File: src/rtl/yuv422to444_if.sv
`default_nettype none
// ============================================================================
//  Module      : nasti_stream_channel
//  Description : Stream channel bundle (valid/ready handshake with data,
//                strobe, keep, last and dest sidebands).
//  Revision    : 1.0 - initial release
// ============================================================================
interface nasti_stream_channel #(
  parameter int DATA_WIDTH = 64,
  parameter int DEST_WIDTH = 1
);
  logic                    t_valid;
  logic                    t_ready;
  logic [DATA_WIDTH-1:0]   t_data;
  logic [DATA_WIDTH/8-1:0] t_strb;
  logic [DATA_WIDTH/8-1:0] t_keep;
  logic                    t_last;
  logic [DEST_WIDTH-1:0]   t_dest;

  modport master (
    output t_valid, t_data, t_strb, t_keep, t_last, t_dest,
    input  t_ready
  );

  modport slave (
    input  t_valid, t_data, t_strb, t_keep, t_last, t_dest,
    output t_ready
  );
endinterface
`default_nettype wire

File: src/rtl/yuv422to444.sv
`default_nettype none
// ============================================================================
//  Module      : yuv422to444
//  Description : YUYV 4:2:2 to packed 4:4:4 chroma upsampler. Each 64-bit
//                input beat (4 pixels) becomes two 64-bit output beats
//                (2 pixels each, pixel = {8'h00, Y, U, V}).
//                Optional macro YUV422_CHROMA_INTERP_EN: pixel1 chroma is the
//                round-half-up average of both chroma pairs instead of a copy.
//                Only DATA_WIDTH = 64 is supported.
//  Revision    : 1.0 - initial release
// ============================================================================
module yuv422to444 #(
  parameter int DATA_WIDTH = 64,
  parameter int DEST_WIDTH = 1
) (
  input  logic                 aclk,
  input  logic                 aresetn,
  nasti_stream_channel.slave   src,
  nasti_stream_channel.master  dst
);

  localparam logic [1:0] IDLE = 2'd0;
  localparam logic [1:0] HALF = 2'd1;
  localparam logic [1:0] LAST = 2'd2;

  logic [1:0]            state_q, state_d;
  logic                  src_ready;
  logic                  src_hs;
  logic                  dst_hs;

  logic [DATA_WIDTH-1:0] data_q, data_d;
  logic                  valid_q, valid_d;
  logic                  last_q, last_d;
  logic [31:0]           hold_q;
  logic                  hold_last_q;

  logic [7:0]            y0, y1, u0, v0, u1_in, v1_in;
  logic [7:0]            p1_u, p1_v;
  logic [DATA_WIDTH-1:0] beat_a;
  logic [DATA_WIDTH-1:0] beat_b;

  assign src_hs = src.t_valid && src_ready;
  assign dst_hs = valid_q && dst.t_ready;

  // Unpack the lower pixel pair of the incoming beat (Y0 U0 Y1 V0 Y2 U1 Y3 V1)
  assign y0    = src.t_data[7:0];
  assign u0    = src.t_data[15:8];
  assign y1    = src.t_data[23:16];
  assign v0    = src.t_data[31:24];
  assign u1_in = src.t_data[47:40];
  assign v1_in = src.t_data[63:56];

`ifdef YUV422_CHROMA_INTERP_EN
  // Pixel1 sits between the two chroma sites, so blend them (9-bit sum, round up)
  assign p1_u = 8'(({1'b0, u0} + {1'b0, u1_in} + 9'd1) >> 1);
  assign p1_v = 8'(({1'b0, v0} + {1'b0, v1_in} + 9'd1) >> 1);
`else
  assign p1_u = u0;
  assign p1_v = v0;
`endif

  assign beat_a = {8'h00, y1, p1_u, p1_v, 8'h00, y0, u0, v0};
  // hold_q = {V1, Y3, U1, Y2}
  assign beat_b = {8'h00, hold_q[23:16], hold_q[15:8], hold_q[31:24],
                   8'h00, hold_q[7:0],   hold_q[15:8], hold_q[31:24]};

  // State register
  always_ff @(posedge aclk) begin
    if (!aresetn) state_q <= IDLE;
    else          state_q <= state_d;
  end

  // Next-state logic
  always_comb begin
    state_d = state_q;
    case (state_q)
      IDLE:    if (src_hs) state_d = HALF;
      HALF:    if (dst_hs) state_d = LAST;
      LAST:    if (dst_hs) state_d = src.t_valid ? HALF : IDLE;
      default: state_d = IDLE;
    endcase
  end

  // Input acceptance: free in IDLE, blocked in HALF, chained to dst in LAST
  always_comb begin
    src_ready = 1'b0;
    case (state_q)
      IDLE:    src_ready = 1'b1;
      HALF:    src_ready = 1'b0;
      LAST:    src_ready = dst.t_ready;
      default: src_ready = 1'b0;
    endcase
  end

  // Output register next values: load A on accept, B after A drains, else hold
  always_comb begin
    data_d  = data_q;
    valid_d = valid_q;
    last_d  = last_q;
    if (src_hs) begin
      data_d  = beat_a;
      valid_d = 1'b1;
      last_d  = 1'b0;
    end else if ((state_q == HALF) && dst_hs) begin
      data_d  = beat_b;
      last_d  = hold_last_q;
    end else if ((state_q == LAST) && dst_hs) begin
      valid_d = 1'b0;
    end
  end

  // Control outputs that must come out of reset in a known state
  always_ff @(posedge aclk) begin
    if (!aresetn) begin
      valid_q <= 1'b0;
      last_q  <= 1'b0;
    end else begin
      valid_q <= valid_d;
      last_q  <= last_d;
    end
  end

  // Payload and upper-half hold register; contents are irrelevant while invalid
  always_ff @(posedge aclk) begin
    data_q <= data_d;
    if (src_hs) begin
      hold_q      <= src.t_data[63:32];
      hold_last_q <= src.t_last;
    end
  end

`ifndef SYNTHESIS
  // Partial beats are not handled; flag them and process as full
  always_ff @(posedge aclk) begin
    if (aresetn && src_hs && ((src.t_keep != '1) || (src.t_strb != '1)))
      $error("Null byte not supported");
  end
`endif

  assign src.t_ready = src_ready;
  assign dst.t_valid = valid_q;
  assign dst.t_data  = data_q;
  assign dst.t_last  = last_q;
  assign dst.t_strb  = '1;
  assign dst.t_keep  = '1;
  assign dst.t_dest  = {DEST_WIDTH{1'b0}};

endmodule
`default_nettype wire

File: src/flat_wrapper.sv
// flat-port wrapper written by rule: the top's interface ports become plain ports
module yuv422to444_flat 
#(
  parameter int DATA_WIDTH = 64,
  parameter int DEST_WIDTH = 1
)
  (aclk, aresetn, src_t_valid, src_t_data, src_t_strb, src_t_keep, src_t_last, src_t_dest, src_t_ready, dst_t_valid, dst_t_data, dst_t_strb, dst_t_keep, dst_t_last, dst_t_dest, dst_t_ready);
  nasti_stream_channel #(.DATA_WIDTH(DATA_WIDTH), .DEST_WIDTH(DEST_WIDTH)) src_i ();
  nasti_stream_channel #(.DATA_WIDTH(DATA_WIDTH), .DEST_WIDTH(DEST_WIDTH)) dst_i ();
  input  logic aclk;
  input  logic aresetn;
  input wire logic [$bits(src_i.t_valid)-1:0] src_t_valid;
  input wire logic [$bits(src_i.t_data)-1:0] src_t_data;
  input wire logic [$bits(src_i.t_strb)-1:0] src_t_strb;
  input wire logic [$bits(src_i.t_keep)-1:0] src_t_keep;
  input wire logic [$bits(src_i.t_last)-1:0] src_t_last;
  input wire logic [$bits(src_i.t_dest)-1:0] src_t_dest;
  output wire logic [$bits(src_i.t_ready)-1:0] src_t_ready;
  output wire logic [$bits(dst_i.t_valid)-1:0] dst_t_valid;
  output wire logic [$bits(dst_i.t_data)-1:0] dst_t_data;
  output wire logic [$bits(dst_i.t_strb)-1:0] dst_t_strb;
  output wire logic [$bits(dst_i.t_keep)-1:0] dst_t_keep;
  output wire logic [$bits(dst_i.t_last)-1:0] dst_t_last;
  output wire logic [$bits(dst_i.t_dest)-1:0] dst_t_dest;
  input wire logic [$bits(dst_i.t_ready)-1:0] dst_t_ready;
  assign src_i.t_valid = src_t_valid;
  assign src_i.t_data = src_t_data;
  assign src_i.t_strb = src_t_strb;
  assign src_i.t_keep = src_t_keep;
  assign src_i.t_last = src_t_last;
  assign src_i.t_dest = src_t_dest;
  assign src_t_ready = src_i.t_ready;
  assign dst_t_valid = dst_i.t_valid;
  assign dst_t_data = dst_i.t_data;
  assign dst_t_strb = dst_i.t_strb;
  assign dst_t_keep = dst_i.t_keep;
  assign dst_t_last = dst_i.t_last;
  assign dst_t_dest = dst_i.t_dest;
  assign dst_i.t_ready = dst_t_ready;
  yuv422to444 #(.DATA_WIDTH(DATA_WIDTH), .DEST_WIDTH(DEST_WIDTH)) u_core (.aclk(aclk), .aresetn(aresetn), .src(src_i), .dst(dst_i));
endmodule
File: config.mk
export PLATFORM = ihp-sg13g2
export DESIGN_NAME = yuv422to444_flat
export DESIGN_NICKNAME = d
export VERILOG_FILES = /design/src/rtl/yuv422to444_if.sv /design/src/rtl/yuv422to444.sv /design/src/flat_wrapper.sv
export SDC_FILE = /design/constraint.sdc
export NUM_CORES = 1
export LEC_CHECK = 0
export BUFFER_PORTS_ARGS = -buffer_cell sg13g2_buf_2
export CORE_MARGIN = 24
export CORE_UTILIZATION = 35
export CTS_CLUSTER_SIZE = 7
export DETAILED_ROUTE_END_ITERATION = 10
export HOLD_SLACK_MARGIN = 0.06
export PLACE_DENSITY = 0.61
export RECOVER_POWER = 50
export SLEW_MARGIN = 15
export SYNTH_ARGS = -nofsm -noshare
export SYNTH_HDL_FRONTEND = slang
export SYNTH_SLANG_ARGS = --single-unit
export TNS_END_PERCENT = 30
File: constraint.sdc
create_clock -name aclk -period 1.7 [get_ports aclk]
set_input_delay 0.17 -clock aclk [delete_from_list [all_inputs] [get_ports aclk]]
set_output_delay 0.17 -clock aclk [all_outputs]
set_load 0.05 [all_outputs]
==> results.cfg <==
[run_status]
outcome = finished with violations
failed_checks = max-fanout violations

[cells_and_area]
final_common_cell = mux2_1
fillers = 885
final_core_utilization_pct = 53.9
post_route_cells_drive_above_1_share_pct = 16.9
nets = 598
syn2layout_area_growth_pct = 46.9
stdcell_count = 521
num_antenna_cells = 0
final_cell_mix = mux2_1, tiehi, buf_2, buf_1, dfrbpq_1

[flow_run]
maxCapViolCount = 0

[timing]
worst_hold_slack_ns = 0.0803
clock_skew_ns = 0.00253
setup_viol = 0
drv_slew = 0
period_share_pct = 80.9
tightest_slew_ns = 0.260
hold_violations = 0
drv_fanout = 1
tns_ns = 0
max_slew_margin_pct = 89.6
fin_crit_ns = 1.37
fmax_mhz = 727
rsz0062_at_grt = no

[pwr]
p_total_w = 0.00483
ir_worst_vdd_v = 0.00657
p_leak_nw = 535
power_per_cell_area_nw_per_um2 = 552

[synth]
yosys.area_share.xor_xnor_pct = 0
synth_area_sq_um = 5960
syn_inst = 248
yosysUniqueCellTypes = 20
ys_ff_latch = 69
syn_area_per_cell_sq_um = 24.0
yosysWarnings = 1
synthMuxAreaShare_pct = 29.9
synth_comb_area_leader = multiplexers
yosys.area_share.simple_pct = 1.77
synth_compound_area_share_pct = 1.16
ys_seq_area_share_pct = 56.7

[worst_setup_path]
reg2reg_slack_ns = 0.33
path_buf_inv = 2
crit_type = reg -> reg
cpLargestDelayFamily = buffers and inverters
worstPathCellList = nand2_1 -> nor3_2 -> buf_1 -> buf_1 -> mux2_1 -> mux2_1
arrival_ns = 1.59
slowest_delay_ns = 0.26
crit_start = u_core.dst.t_valid
start_kind = flip-flop
crit_required_ns = 1.92
r2r_cells = 6
cp_slowest_cell = buf_1
critPathMaxFanout = 8
end_kind = flip-flop
r2r_end = u_core.dst.t_data[40]
timing.rr.start = u_core.dst.t_valid

[global_routing]
grt_use_metal4_pct = 0
grtUsagemetal3_pct = 9.63
antenna_found_initial = 0
grt_max_degree = 17
grt_pass1_vias = 2672
grt_pass1_wl_um = 19800
grt_usage_pct = 5.91
busiest_layer = Metal2
grt_use_metal2_pct = 14.5
grt.overflow.total = 0

[detailed_routing]
avgRoutedWirePerCell_um = 25.9
metal4_length_um = 12
first_pass_iters = 4
metal3_length_um = 6060
vias_per_cell = 4.39
drtIter0Drc = 107
via_count = 2288
routed_wl_um = 13500
drtAntennaViolNets = 0
drc = 0
metal2_length_um = 7420

[min_path]
hold-path-endpoint = u_core.dst.t_valid
worstHoldPathCells = 3
min_from = dst_t_ready
hp-class = in -> reg

[placement]
dpl.hpwl_um = 10400
post-place-cells = 426
routabilityCongestion = 0.521
port_buffers = 119

[floorplanning]
taps = 0
dieHeight_um = 178
start_util_pct = 36.7
ioPinCount = 170
die_w_um = 178
placementRows = 33
core-area_sq_um = 16200
die-area_sq_um = 31800

[cts]
clkSlewWorstSetupHoldPaths_ns = 0.03
cts_max_level = 4
cts_setup_buffers = 0
clock_latency_ns = 0.33
cts_tree = done
cts.sinks = 69
clk_path_buf_depth = 2
cts_inserted_buffers = 17
cts_root_buf = buf_4
-- through the flow --
stage          setup slack (ns)  cell area [sq um]
2_1_floorplan             0.570               6680
3_3_place_gp              0.423               7310
3_5_place_dp              0.410               7310
4_1_cts                   0.405               8860
5_1_grt                   0.170               8750
6_report                  0.325               8750
-- synthesized netlist by cell type --
cell | n | share of area [%]
a21oi_1 | 2 | 0.30
a21oi_2 | 1 | 0.24
and3_1 | 1 | 0.21
buf_1 | 49 | 6.0
buf_16 | 1 | 0.76
buf_2 | 2 | 0.30
buf_4 | 1 | 0.24
buf_8 | 7 | 2.8
dfrbpq_1 | 69 | 57
inv_1 | 2 | 0.18
mux2_1 | 98 | 30
nand2_1 | 1 | 0.12
nand2_2 | 2 | 0.37
nor2_1 | 1 | 0.12
nor2b_1 | 3 | 0.46
nor3_2 | 1 | 0.27
o21ai_1 | 4 | 0.61
or3_1 | 1 | 0.21
tiehi | 1 | 0.12
tielo | 1 | 0.12
-- flip-flops by register name, indices dropped and copies added (netlist names) --
name and count:
u_core.dst.t_data 32, u_core.hold_q 32, u_core.state_q 2, u_core.dst.t_last 1, u_core.dst.t_valid 1, u_core.hold_last_q 1
-- worst reg2reg max path: cells and delay by family (launching register included) --
family,cells,stage delay [ns]
multiplexers,2,0.30
buffers and inverters,2,0.46
flip-flops,1,0.21
AND/OR/NAND/NOR,2,0.29
-- worst max path at each step --
stage	to	cells past startpoint	slack [ns]
finish	u_core.dst.t_data[40]	6	0.33
global route	u_core.dst.t_data[38]	6	0.17
CTS	u_core.dst.t_data[38]	6	0.41
detailed placement	u_core.dst.t_data[38]	7	0.41
global placement	u_core.dst.t_data[38]	7	0.42
floorplan	u_core.dst.t_data[32]	6	0.57
-- what timing repair did --
| action | CTS | global route |
|---|---|---|
| hold buffers | 67 | 0 |
| hold endpoints to repair | 69 | 0 |
| setup endpoints to repair | 0 | 0 |
| resized for setup | 0 | 0 |
-- kinds of logic after synthesis --
| kind of cell | after synthesis |
|---|---|
| DFF | 69 |
| AOI/OAI and AO/OA | 7 |
| buffers and inverters | 62 |
| muxes | 98 |
| other | 2 |
| and+or+nand+nor | 10 |
-- cell type report --
type	instances	area (sq um)	area share (%)
Clock buffer	17	392	4.48
Clock inverter	11	59.9	0.684
Inverter	2	10.9	0.124
Multi-Input combinational cell	115	1950	22.2
Sequential cell	69	3380	38.6
Tie cell	102	740	8.46
Timing Repair Buffer	205	2220	25.4
-- layer usage --
metal | vias to the layer above | share of wire [%]
Metal4 | 0 | 0.089
Metal3 | 4 | 45
Metal2 | 983 | 55
Metal5 | - | 0
Metal1 | 1301 | -
-- power breakdown --
part / internal, W / total, W / switching, W
Combinational: 0.000419 / 0.00105 / 0.000632
Sequential: 0.00250 / 0.00259 / 0.0000923
Clock: 0.000728 / 0.00119 / 0.000463
Total: 0.00365 / 0.00483 / 0.00119
No activity file was read; power rests on OpenSTA's default activity.
